==> config.mk <==
export PLATFORM = asap7
export DESIGN_NAME = kairo_ifetch_flat
export DESIGN_NICKNAME = d
export VERILOG_FILES = /design/src/rtl/kairo_ifetch_pkg.sv /design/src/rtl/kairo_ifetch_if.sv /design/src/rtl/kairo_ifetch_fifo.sv /design/src/rtl/kairo_ifetch.sv /design/src/flat_wrapper.sv
export SDC_FILE = /design/constraint.sdc
export NUM_CORES = 1
export LEC_CHECK = 0
export ABC_AREA = 1
export ABC_CLOCK_PERIOD_IN_PS = 689
export BUFFER_PORTS_ARGS = -buffer_cell BUFx2_ASAP7_75t_R
export CORE_MARGIN = 1
export CORE_UTILIZATION = 55
export CORNER = TC
export CTS_CLUSTER_SIZE = 28
export DETAILED_ROUTE_END_ITERATION = 10
export PLACE_DENSITY = 0.86
export SKIP_LAST_GASP = 1
export SYNTH_ARGS = -nofsm -noshare
export SYNTH_HDL_FRONTEND = slang
export SYNTH_HIERARCHICAL = 1
export SYNTH_MINIMUM_KEEP_SIZE = 0
export SYNTH_SLANG_ARGS = --single-unit
==> constraint.sdc <==
# times in ps, capacitances in fF
create_clock -name CLK -period 689 [get_ports CLK]
set_input_delay 172.25 -clock CLK [delete_from_list [all_inputs] [get_ports CLK]]
set_output_delay 172.25 -clock CLK [all_outputs]
set_load 10 [all_outputs]
==> src/rtl/kairo_ifetch_pkg.sv <==
// Shared types and constants for the kairo_ifetch instruction fetch unit.
package kairo_ifetch_pkg;

    typedef enum logic [1:0] {
        IDLE,
        FETCH,
        HALT
    } state_t;

    typedef struct packed {
        logic [31:0] pc;
        logic [31:0] inst;
        logic        excpt;
    } ifetch_entry_t;

    localparam int unsigned INST_BYTES = 4;

endpackage

==> src/rtl/kairo_ifetch_if.sv <==
// Redirect, decode-side handshake and I_MEM request/response signals of kairo_ifetch.
interface kairo_ifetch_if;

    logic        REDIRECT_VALID;
    logic [31:0] REDIRECT_PC;
    logic        INST_VALID;
    logic        INST_READY;
    logic [31:0] INST_PC;
    logic [31:0] INST_DATA;
    logic        INST_EXCPT;
    logic        I_MEM_VALID;
    logic [31:0] I_MEM_ADDR;
    logic [31:0] I_MEM_WDATA;
    logic [3:0]  I_MEM_WSTB;
    logic        I_MEM_READY;
    logic [31:0] I_MEM_RDATA;
    logic        I_MEM_EXCPT;

    modport master (
        input  REDIRECT_VALID, REDIRECT_PC, INST_READY, I_MEM_READY, I_MEM_RDATA, I_MEM_EXCPT,
        output INST_VALID, INST_PC, INST_DATA, INST_EXCPT,
        output I_MEM_VALID, I_MEM_ADDR, I_MEM_WDATA, I_MEM_WSTB
    );

    modport slave (
        output REDIRECT_VALID, REDIRECT_PC, INST_READY, I_MEM_READY, I_MEM_RDATA, I_MEM_EXCPT,
        input  INST_VALID, INST_PC, INST_DATA, INST_EXCPT,
        input  I_MEM_VALID, I_MEM_ADDR, I_MEM_WDATA, I_MEM_WSTB
    );

endinterface

==> src/rtl/kairo_ifetch_fifo.sv <==
// Registered prefetch FIFO of fetch entries; flush beats push, head is read from storage.
module kairo_ifetch_fifo
    import kairo_ifetch_pkg::*;
#(
    parameter int unsigned FIFO_DEPTH = 2
) (
    input  logic                          i_clk,
    input  logic                          i_rst_n,
    input  logic                          i_push,
    input  logic                          i_pop,
    input  logic                          i_flush,
    input  ifetch_entry_t                 i_data,
    output ifetch_entry_t                 o_data,
    output logic                          o_empty,
    output logic [$clog2(FIFO_DEPTH):0]   o_occ
);

    localparam int unsigned AW = $clog2(FIFO_DEPTH);

    ifetch_entry_t r_mem [FIFO_DEPTH];
    logic [AW-1:0] r_wr_ptr;
    logic [AW-1:0] r_rd_ptr;
    logic [AW:0]   r_occ;
    logic          w_pop;
    logic          w_full;

    assign o_empty = (r_occ == '0);
    assign w_full  = (r_occ == (AW+1)'(FIFO_DEPTH));
    assign w_pop   = i_pop & ~o_empty;
    assign o_data  = r_mem[r_rd_ptr];
    assign o_occ   = r_occ;

    always_ff @(posedge i_clk) begin
        if (!i_rst_n || i_flush) begin
            r_wr_ptr <= '0;
            r_rd_ptr <= '0;
            r_occ    <= '0;
        end else begin
            if (i_push) begin
                r_mem[r_wr_ptr] <= i_data;
                r_wr_ptr        <= r_wr_ptr + 1'b1;
            end
            if (w_pop) begin
                r_rd_ptr <= r_rd_ptr + 1'b1;
            end
            r_occ <= r_occ + (AW+1)'(i_push) - (AW+1)'(w_pop);
        end
    end

    // Request throttling upstream makes a push into a full, non-draining FIFO impossible.
    a_no_overflow: assert property (@(posedge i_clk) disable iff (!i_rst_n)
        !(i_push && w_full && !w_pop && !i_flush));

endmodule

==> src/rtl/kairo_ifetch.sv <==
// Sequential instruction fetch with prefetch FIFO, redirect/flush and fault halt.
// Optional STALL_CNT output enabled by defining KAIRO_IFETCH_STALL_CNT_EN.
module kairo_ifetch
    import kairo_ifetch_pkg::*;
#(
    parameter logic [31:0] RESET_PC   = 32'h0000_0000,
    parameter int unsigned FIFO_DEPTH = 2
) (
    input  logic           CLK,
    input  logic           RST_N,
    kairo_ifetch_if.master bus
`ifdef KAIRO_IFETCH_STALL_CNT_EN
    ,
    output logic [31:0]    STALL_CNT
`endif
);

    state_t        r_state;
    state_t        w_state_nxt;
    logic [31:0]   r_fetch_pc;
    logic [31:0]   w_fetch_pc_nxt;
    logic [31:0]   r_req_pc;
    logic          r_inflight;
    logic          r_drop;
    logic          w_drop_nxt;
    logic          w_issue;
    logic          w_push;
    logic          w_pop;
    logic          w_empty;
    logic [31:0]   w_pending;
    logic [31:0]   w_redirect_pc;
    logic [$clog2(FIFO_DEPTH):0] w_occ;
    ifetch_entry_t w_head;
    ifetch_entry_t w_wr_entry;

    assign w_redirect_pc = bus.REDIRECT_PC & ~32'h3;
    assign w_pop         = ~w_empty & bus.INST_READY;
    assign w_pending     = 32'(w_occ) + 32'(r_inflight) - 32'(w_pop);
    // Responses are only accepted while fetching; redirect and drop discard them.
    assign w_push        = bus.I_MEM_READY & ~r_drop & ~bus.REDIRECT_VALID & (r_state == FETCH);
    assign w_wr_entry    = '{pc: r_req_pc, inst: bus.I_MEM_RDATA, excpt: bus.I_MEM_EXCPT};

    always_comb begin
        w_state_nxt    = r_state;
        w_fetch_pc_nxt = r_fetch_pc;
        w_issue        = 1'b0;
        w_drop_nxt     = bus.I_MEM_READY ? 1'b0 : r_drop;
        if (bus.REDIRECT_VALID) begin
            w_state_nxt    = FETCH;
            w_fetch_pc_nxt = w_redirect_pc;
            w_drop_nxt     = r_inflight & ~bus.I_MEM_READY;
        end else begin
            unique case (r_state)
                IDLE: w_state_nxt = FETCH;
                FETCH: begin
                    if (w_pending < 32'(FIFO_DEPTH)) begin
                        w_issue        = 1'b1;
                        w_fetch_pc_nxt = r_fetch_pc + 32'(INST_BYTES);
                    end
                    if (w_push && bus.I_MEM_EXCPT) begin
                        w_state_nxt = HALT;
                    end
                end
                HALT: w_state_nxt = HALT;
                default: w_state_nxt = IDLE;
            endcase
        end
    end

    always_ff @(posedge CLK) begin
        if (!RST_N) begin
            r_state    <= IDLE;
            r_fetch_pc <= RESET_PC;
            r_req_pc   <= '0;
            r_inflight <= 1'b0;
            r_drop     <= 1'b0;
        end else begin
            r_state    <= w_state_nxt;
            r_fetch_pc <= w_fetch_pc_nxt;
            r_inflight <= w_issue;
            r_drop     <= w_drop_nxt;
            if (w_issue) begin
                r_req_pc <= r_fetch_pc;
            end
        end
    end

    kairo_ifetch_fifo #(
        .FIFO_DEPTH(FIFO_DEPTH)
    ) u_fifo (
        .i_clk   (CLK),
        .i_rst_n (RST_N),
        .i_push  (w_push),
        .i_pop   (w_pop),
        .i_flush (bus.REDIRECT_VALID),
        .i_data  (w_wr_entry),
        .o_data  (w_head),
        .o_empty (w_empty),
        .o_occ   (w_occ)
    );

    assign bus.INST_VALID  = ~w_empty;
    assign bus.INST_PC     = w_empty ? 32'd0 : w_head.pc;
    assign bus.INST_DATA   = w_empty ? 32'd0 : w_head.inst;
    assign bus.INST_EXCPT  = ~w_empty & w_head.excpt;
    assign bus.I_MEM_VALID = w_issue;
    assign bus.I_MEM_ADDR  = r_fetch_pc;
    assign bus.I_MEM_WDATA = 32'd0;
    assign bus.I_MEM_WSTB  = 4'd0;

`ifdef KAIRO_IFETCH_STALL_CNT_EN
    logic [31:0] r_stall_cnt;

    always_ff @(posedge CLK) begin
        if (!RST_N) begin
            r_stall_cnt <= '0;
        end else if ((r_state == FETCH) && w_empty && !bus.REDIRECT_VALID &&
                     (r_stall_cnt != 32'hFFFF_FFFF)) begin
            r_stall_cnt <= r_stall_cnt + 32'd1;
        end
    end

    assign STALL_CNT = r_stall_cnt;
`endif

endmodule
==> src/flat_wrapper.sv <==
// flat-port wrapper written by rule: the top's interface ports become plain ports
module kairo_ifetch_flat import kairo_ifetch_pkg::*;
#(
    parameter logic [31:0] RESET_PC   = 32'h0000_0000,
    parameter int unsigned FIFO_DEPTH = 2
)
  (CLK, RST_N, bus_REDIRECT_VALID, bus_REDIRECT_PC, bus_INST_READY, bus_I_MEM_READY, bus_I_MEM_RDATA, bus_I_MEM_EXCPT, bus_INST_VALID, bus_INST_PC, bus_INST_DATA, bus_INST_EXCPT, bus_I_MEM_VALID, bus_I_MEM_ADDR, bus_I_MEM_WDATA, bus_I_MEM_WSTB);
  kairo_ifetch_if bus_i ();
  input  logic CLK;
  input  logic RST_N;
  input wire logic [$bits(bus_i.REDIRECT_VALID)-1:0] bus_REDIRECT_VALID;
  input wire logic [$bits(bus_i.REDIRECT_PC)-1:0] bus_REDIRECT_PC;
  input wire logic [$bits(bus_i.INST_READY)-1:0] bus_INST_READY;
  input wire logic [$bits(bus_i.I_MEM_READY)-1:0] bus_I_MEM_READY;
  input wire logic [$bits(bus_i.I_MEM_RDATA)-1:0] bus_I_MEM_RDATA;
  input wire logic [$bits(bus_i.I_MEM_EXCPT)-1:0] bus_I_MEM_EXCPT;
  output wire logic [$bits(bus_i.INST_VALID)-1:0] bus_INST_VALID;
  output wire logic [$bits(bus_i.INST_PC)-1:0] bus_INST_PC;
  output wire logic [$bits(bus_i.INST_DATA)-1:0] bus_INST_DATA;
  output wire logic [$bits(bus_i.INST_EXCPT)-1:0] bus_INST_EXCPT;
  output wire logic [$bits(bus_i.I_MEM_VALID)-1:0] bus_I_MEM_VALID;
  output wire logic [$bits(bus_i.I_MEM_ADDR)-1:0] bus_I_MEM_ADDR;
  output wire logic [$bits(bus_i.I_MEM_WDATA)-1:0] bus_I_MEM_WDATA;
  output wire logic [$bits(bus_i.I_MEM_WSTB)-1:0] bus_I_MEM_WSTB;
  assign bus_i.REDIRECT_VALID = bus_REDIRECT_VALID;
  assign bus_i.REDIRECT_PC = bus_REDIRECT_PC;
  assign bus_i.INST_READY = bus_INST_READY;
  assign bus_i.I_MEM_READY = bus_I_MEM_READY;
  assign bus_i.I_MEM_RDATA = bus_I_MEM_RDATA;
  assign bus_i.I_MEM_EXCPT = bus_I_MEM_EXCPT;
  assign bus_INST_VALID = bus_i.INST_VALID;
  assign bus_INST_PC = bus_i.INST_PC;
  assign bus_INST_DATA = bus_i.INST_DATA;
  assign bus_INST_EXCPT = bus_i.INST_EXCPT;
  assign bus_I_MEM_VALID = bus_i.I_MEM_VALID;
  assign bus_I_MEM_ADDR = bus_i.I_MEM_ADDR;
  assign bus_I_MEM_WDATA = bus_i.I_MEM_WDATA;
  assign bus_I_MEM_WSTB = bus_i.I_MEM_WSTB;
  kairo_ifetch #(.RESET_PC(RESET_PC), .FIFO_DEPTH(FIFO_DEPTH)) u_core (.CLK(CLK), .RST_N(RST_N), .bus(bus_i));
endmodule
# Word-level counts from Yosys, hierarchy flattened
# Memory sizes are Yosys's and may differ from the RTL's. A register that Yosys moved wholly into a read port is not among the register bits.
# Index checks and enable logic that the tools add are counted.
# Widths: inputs -> output; s select.
totals:
  ramBits: 130
  register_bits: 72
  out_inout_bits: 135
  elab_cells: 64
  in_bits: 70
  memories: 1
memory_table:
  columns: ["name", "depth", "word_bits", "read_ports", "rd_clocked_by_memory_dff", "write_ports", "line", "source"]
  rows:
  - ["u_core.u_fifo.r_mem", 2, 65, 1, 1, 1, "kairo_ifetch_fifo.sv:20", "ifetch_entry_t r_mem [FIFO_DEPTH];"]
op_classes:
  order_cmp: 1
  muxes: 18
  eq_ne: 4
  bitwise_logic: 12
  reduce_logical: 11
  addsub: 7
ops:
  columns: ["operator", "n"]
  rows:
  - ["$mux 32", 5]
  - ["$add 32x3->32 const B", 1]
  - ["$lt 32x2->1 const B", 1]
  - ["$sub 32x1->32", 1]
  - ["$mux 1", 11]
  - ["$and 1x1->1", 7]
  - ["$pmux 2 s3", 1]
  - ["$reduce_bool 2->1", 3]
  - ["$not 1->1", 5]
  - ["$logic_not 2->1", 2]
  - ["$reduce_and 2->1", 2]
  - ["$add 2x1->3", 1]
  - ["$ne 3x3->1 const B", 1]
  - ["$add 1x1->1 const B", 2]
  - ["$add 2x1->2", 1]
  - ["$eq 2x1->1 const B", 1]
  - ["$eq 2x2->1 const B", 1]
  - ["$mux 2", 1]
  - ["$ne 2x2->1 const B", 1]
  - ["$reduce_or 2->1", 1]
  - ["$sub 2x1->2", 1]
  - ["$logic_and 1x1->1", 1]
  - ["$logic_not 1->1", 1]
  - ["$logic_or 1x1->1", 1]

# Longest topological paths before layout
# Gate-level depths: netlist of the first run.
depth:
  word_depth: 8
  depth_mapped: 10
  mapped_depth_nobuf: 9

# By module
# The synthesis of the first run kept the hierarchy.
by_module_without_submodules:
  columns: ["module", "cells_each", "instances", "area_each_um2", "seq_area_each_um2"]
  rows:
  - ["kairo_ifetch_fifo", 669, 1, 87.101, 39.366]
  - ["kairo_ifetch", 630, 1, 72.550, 18.662]

# Worst setup path before layout of the first run
# No wires, ideal clock.
synth_timing:
  path_kind: "input-to-output"
  startpoint: "input port bus_INST_READY"
  endpoint: "output port bus_I_MEM_VALID"
  required_ps: 516.8
  stages: 6
  arrival_ps: 299.8
  setup_slack_ps: 216.9
  path_buffers: 0
  cell_sequence: "INVx2 NOR2x2 OAI21x1 INVx2 OAI21x1 NOR2x2"
synth_via:
  elab_chain_len: 6
synth_rtl:
  columns: ["element", "line", "source"]
  rows:
  - ["start: declaration", "flat_wrapper.sv:13", "input wire logic [$bits(bus_i.INST_READY)-1:0] bus_INST_READY;"]
  - ["$and 1x1->1", "kairo_ifetch.sv:37", "assign w_pop = ~w_empty & bus.INST_READY;"]
  - ["net u_core.w_pop", "kairo_ifetch.sv:28", "logic w_pop;"]
  - ["$sub 32x1->32", "kairo_ifetch.sv:38", "assign w_pending = 32'(w_occ) + 32'(r_inflight) - 32'(w_pop);"]
  - ["$lt 32x2->1", "kairo_ifetch.sv:56", "if (w_pending < 32'(FIFO_DEPTH)) begin"]
  - ["$mux 1", "kairo_ifetch.sv:56", null]
  - ["$mux 1", "kairo_ifetch.sv:53", "unique case (r_state)"]
  - ["$mux 1", "kairo_ifetch.sv:48", "if (bus.REDIRECT_VALID) begin"]
  - ["end: declaration", "flat_wrapper.sv:21", "output wire logic [$bits(bus_i.I_MEM_VALID)-1:0] bus_I_MEM_VALID;"]
# The timed path passes the listed nets, and every way through them passes these cells.

==> results of run 1 <==
final cells by class:
| class | count | share of cell area |
|---|---|---|
| clock buffer | 22 | 0.0262 |
| clock inverter | 9 | 0.00656 |
| inverter | 153 | 0.0392 |
| multi-input combinational | 826 | 0.484 |
| sequential | 199 | 0.335 |
| tap | 124 | 0.0209 |
| tie | 42 | 0.0106 |
| timing repair buffer | 178 | 0.0774 |
final timing paths:
check / start / end / slack, ps / cells after the start
worst max register to register: u_core/u_fifo/o_occ[0] / u_core/r_req_pc[3] / 256 / 8
worst max-delay path: flop / bus_INST_PC[27] / 117 / 5
worst min register to register: u_core/r_req_pc[19] / u_core/r_req_pc[19] / 59 / 1
worst min-delay path: u_core/r_req_pc[19] / u_core/r_req_pc[19] / 59 / 1
registers in the layout (all words and copies together) (netlist names), named ones only:
name,flops
u_core/u_fifo/r_mem,130
u_core/r_inflight,1
u_core/u_fifo/o_occ,2
u_core/u_fifo/r_rd_ptr,1
u_core/u_fifo/r_wr_ptr,1
u_core/r_req_pc,30
u_core/bus.I_MEM_ADDR,30
u_core/r_drop,1
u_core/r_state,2
where the power goes:
group | leakage (nW) | internal [W] | switching, W
Sequential | 44.6 | 0.000404 | 0.0000330
Combinational | 102 | 0.000107 | 0.000107
Clock | 7.97 | 0.000145 | 0.000131
cell families (layout without fill, tap and decap cells):
logic type,count (synthesis),in the layout,share of synthesized area
buffers and inverters,273,362,0.110
AOI/OAI and AO/OA,316,316,0.221
other,1,42,0.000274
DFF,199,199,0.363
xor gates and xnor gates,16,16,0.0161
and+or+nand+nor,494,494,0.289
metrics by stage:
stage | std cells | instance area (sq um) | utilization | hold WS, ps
after floorplan | 1340 | 161 | - | 56.5
after global placement | 1522 | 168 | 0.589 | 58.2
after detailed placement | 1522 | 168 | 0.589 | 58.3
after CTS | 1553 | 173 | 0.609 | 58.9
after global routing | 1553 | 173 | 0.609 | 60.1
final | 1553 | 173 | 0.609 | 58.6
per-layer routing:
| layer | vias to the layer above | GRT usage | share of wire |
|---|---|---|---|
| M1 | 4276 | - | - |
| M2 | 5401 | 0.228 | 0.42 |
| M3 | 499 | 0.185 | 0.46 |
| M4 | 104 | 0.0281 | 0.086 |
| M5 | 0 | 0.0236 | 0.029 |
| M6 | 0 | 0 | 0 |
| M7 | - | 0 | 0 |
placed cells by master, fill, tap and decap left out, types with 3 or more instances in the layout:
cell type,instances
AND2x2,98
AND3x1,68
AND4x1,4
AO21x1,21
AO21x2,48
AOI211x1,31
AOI21x1,39
BUFx10,19
BUFx2,164
BUFx3,10
BUFx6f,4
DFFHQNx1,198
INVx1,146
INVx2,7
INVx3,3
INVx6,3
NAND2x1,206
NAND2x2,7
NAND3x1,3
NOR2x1,77
NOR2x2,7
NOR3x1,21
OA21x2,141
OAI21x1,36
TIELOx1,42
XOR2x2,16
==> reports/qor.txt, run 1 <==
final hold vios: 0
Tot Pwr: 0.000928 W
Synth cell types: 29
fillers: 1,595
final setup violation count: 0
register area share after synthesis: 0.363
worst vdd rail ir drop: 1910 uV
worst path required time: 517 ps
CTS Hold Buffers Added: 0
Worst path max stage delay: 69 ps
fin crit share: 0.831
Commonest cells post-synth: 206 x NAND2x1, 199 x DFFHQNx1, 147 x INVx1, 141 x OA21x2, 98 x AND2x2
CTS buffer count: 17
main flop type after synthesis: DFFHQNx1
1st-pass router iterations: 3
CTS Sinks: 199
TritonCTS clock tree: built
Fin Setup TNS: 0 ps
top cells by area, synth: DFFHQNx1 36%, NAND2x1 11%, OA21x2 9.0%
vias in the first global route: 9,500
most instantiated library cell after synthesis: NAND2x1
post-synth top area share: 0.363
Total Die Area: 362 sq um
number of I/O port buffers: 164
Antenna diodes: 0
Worst setup EP type: output port
Pwr Density: 5350 nW/um^2
M3 wire len: 1.32 mm
clock period minus worst slack: 572 ps
setup bufs post-CTS: 0
via count: 10,300
drc violations: 0
worst clock skew: 5.99 ps
DRT iter0 DRCs: 230
Worst Path Buf+Inv: 2
DR WL/cell: 1.84 um
Crit Path Category: reg2out
RePlAce Congestion: 0.525
layout cell share with drive strength beyond 1: 0.375
Layout Nets: 1,487
H-Tree Depth: 4
DIE HEIGHT: 19.0 um
Worst setup SP type: flop
crit-path max FO: 72
WL final: 2.86 mm
core area: 285 sq um
Syn Area/Cell: 0.123 sq um
Ys Warns: 34
number of core rows: 62
clock transition at the registers of the reported paths: 17 ps
RSZ-0062 raised after global routing: no
fmax: 1750 MHz
largest net degree at the start of global routing: 73
max-slew violation count: 0
area of the multi-input gates: 84.0 sq um
Worst slew margin: 0.143
Worst Tran Pin Value: 274 ps
M4 WL post-DR: 246 um
synthesized flop and latch total: 199
largest area contributor in the netlist: DFFHQNx1
Initial Util: 0.561
total grt overflow: 0
CTS root buf: BUFx4
Arr. time, crit path: 400 ps
worst skew pair latency: 85 ps
drt via density: 6.62
gr usage total: 0.0951
Slowest cell on crit path: DFFHQNx3
ys async rst share: 0
CP cell instances: BUFx3, NAND2x1, OA21x2, AND2x2, BUFx2
post-cts sizing count: 0
DRT M2 WL: 1.21 mm
Die X: 19.0 um
hpwl dp: 2.06 mm
synthesized area: 160 sq um
Longest Clk Path Bufs: 2
outcome: completed
max-cap violations: 0
IO Count: 205
pre-CTS WS: 141 ps
first-pass GRT wire length: 4.55 mm
FF/Latch Area: 58.1 sq um
worst min path class: reg2reg
Antenna Nets Post-Route: 0
Synth-to-Final Area Change: 8.59%
crit-path leading delay family: buffers and inverters
cell leakage power: 155 nW
synthesized netlist cell count: 1,299
slack of the critical path: 117 ps
(Power assumes the default switching activity.)
==> run 2, diff against run 1 <==
--- a/config.mk
+++ b/config.mk
@@ -6,10 +6,10 @@
 export NUM_CORES = 1
 export LEC_CHECK = 0
 export ABC_AREA = 1
-export ABC_CLOCK_PERIOD_IN_PS = 689
+export ABC_CLOCK_PERIOD_IN_PS = 500
 export BUFFER_PORTS_ARGS = -buffer_cell BUFx2_ASAP7_75t_R
 export CORE_MARGIN = 1
-export CORE_UTILIZATION = 55
+export CORE_UTILIZATION = 52
 export CORNER = TC
 export CTS_CLUSTER_SIZE = 28
 export DETAILED_ROUTE_END_ITERATION = 10
==> constraint.sdc (replaced) <==
# times in ps, capacitances in fF
create_clock -name CLK -period 500 [get_ports CLK]
set_input_delay 125 -clock CLK [delete_from_list [all_inputs] [get_ports CLK]]
set_output_delay 125 -clock CLK [all_outputs]
set_load 10 [all_outputs]
==> run 2 against run 1 <==
  * Via count grew 0.65%
  * Sequential share of layout area shrank 0.51 points
  * Routed wire length grew 2.6%
  * Clock skew grew 0.22 ps
  * Die area grew 5.2%
  * Combinational power grew 39%
==> reports/qor.txt, run 2 (same netlist as run 1, synthesis figures left out) <==
worst min path class: reg2reg
via count: 10,300
drt via density: 6.60
worst path required time: 375 ps
DRT M2 WL: 1.21 mm
vias in the first global route: 9,720
outcome: completed
cell leakage power: 158 nW
Placed Cells: 1,534
Antenna diodes: 0
largest net degree at the start of global routing: 71
gr usage total: 0.0933
combinational power share: 0.234
DRT iter0 DRCs: 158
Worst slew margin: 0.481
WL final: 2.94 mm
Initial Util: 0.528
Die X: 19.5 um
M4 WL post-DR: 250 um
Layout Nets: 1,496
Worst setup EP type: output port
Antenna Nets Post-Route: 0
top layer in use: M5
Fin Setup TNS: 0 ps
drc violations: 0
Top reg by flops: u_core/u_fifo/r_mem
Worst Tran Pin Value: 166 ps
Sw Share: 0.314
CTS root buf: BUFx4
number of I/O port buffers: 164
max-cap violations: 0
Worst setup SP type: flop
number of flip-flops in the largest register: 130
DR WL/cell: 1.88 um
fin area: 176 sq um
number of core rows: 64
CTS Hold Buffers Added: 0
clock transition at the registers of the reported paths: 19 ps
final hold vios: 0
Arr. time, crit path: 353 ps
crit-path max FO: 20
H-Tree Depth: 4
final setup violation count: 0
Synth-to-Final Area Change: 10.3%
Finished Core Util: 0.582
1st-pass router iterations: 4
Tot Pwr: 0.00127 W
worst clock skew: 6.22 ps
M3 wire len: 1.38 mm
TritonCTS clock tree: built
instance area after placement: 169 sq um
Total Die Area: 381 sq um
fillers: 1,604
clock network fraction of total power: 0.292
Reg power frac: 0.473
hpwl dp: 2.12 mm
Longest Clk Path Bufs: 2
max-slew violation count: 0
final non-filler cell total: 1,567
layout cell share with drive strength beyond 1: 0.379
total grt overflow: 0
CTS buffer count: 17
fin crit share: 0.955
setup bufs post-CTS: 0
RSZ-0062 raised after global routing: no
Net Sw Power: 0.000399 W
IO Count: 205
commonest non-fill, non-tap cell in the layout: NAND2x1
Internal: 0.000872 W
core area: 302 sq um
Crit Path Category: reg2out
worst vdd rail ir drop: 2540 uV
clock period minus worst slack: 478 ps
fmax: 2090 MHz
DIE HEIGHT: 19.5 um
worst skew pair latency: 86 ps
post-cts sizing count: 0
first-pass GRT wire length: 4.70 mm
CTS Sinks: 199
Pwr Density: 7220 nW/um^2
RePlAce Congestion: 0.536
leading cell types in the layout, fill and taps excluded: 206 x NAND2x1, 198 x DFFHQNx1, 164 x BUFx2
-- run 2: cell types whose count changed in the layout (fill, tap and decap cells not counted), sizes merged --
cell and change:
CKINVDC +7, INV -2, BUF +5
-- run 2: critical path, stage by stage (launching register included) --
cell and delay (ps):
DFFHQNx3 105, BUFx3 53, NAND2x1 20, OA21x2 23
AND2x2 19, BUFx2 37
-- run 2: power groups by stage --
stage,combinational (W),clock [W],sequential [W]
3_3_place_gp,0.000294,0,0.000619
5_1_grt,0.000311,0.000388,0.000605
2_1_floorplan,0.000273,0,0.000615
3_5_place_dp,0.000297,0,0.000620
4_1_cts,0.000298,0.000374,0.000603
6_report,0.000298,0.000372,0.000602
-- run 2: worst paths after layout --
| check | endpoint | start | cells after the start | slack [ps] |
|---|---|---|---|---|
| max | bus_INST_DATA[31] | flop | 5 | 22 |
| min reg2reg | u_core/r_req_pc[12] | u_core/r_req_pc[12] | 1 | 58 |
| min | u_core/r_req_pc[12] | u_core/r_req_pc[12] | 1 | 58 |
| max reg2reg | u_core/u_fifo/r_mem[0][29] | u_core/r_state[1] | 8 | 136 |
-- run 2: metal layers --
metal | vias up | global-route usage
M1 | 4296 | -
M2 | 5421 | 0.219
M3 | 522 | 0.182
M4 | 108 | 0.0323
M5 | 0 | 0.0219
M6 | 0 | 0
M7 | - | 0
-- run 2: through the flow --
step                setup slack (ps)  hold slack, ps
finish                          22.3            58.3
detailed placement              63.7            58.3
global placement                63.6            58.4
CTS                             5.69            58.7
global route                    8.13            52.7
floorplan                        122            56.5
-- run 2: area by class of cell --
type	instances	area, sq um	area share
sequential	199	58.1	0.330
inverter	153	6.79	0.0386
clock inverter	14	3.43	0.0195
multi-input combinational	826	84.0	0.477
timing repair buffer	187	14.7	0.0837
clock buffer	18	3.48	0.0198
tie	42	1.84	0.0104
tap	128	3.73	0.0212
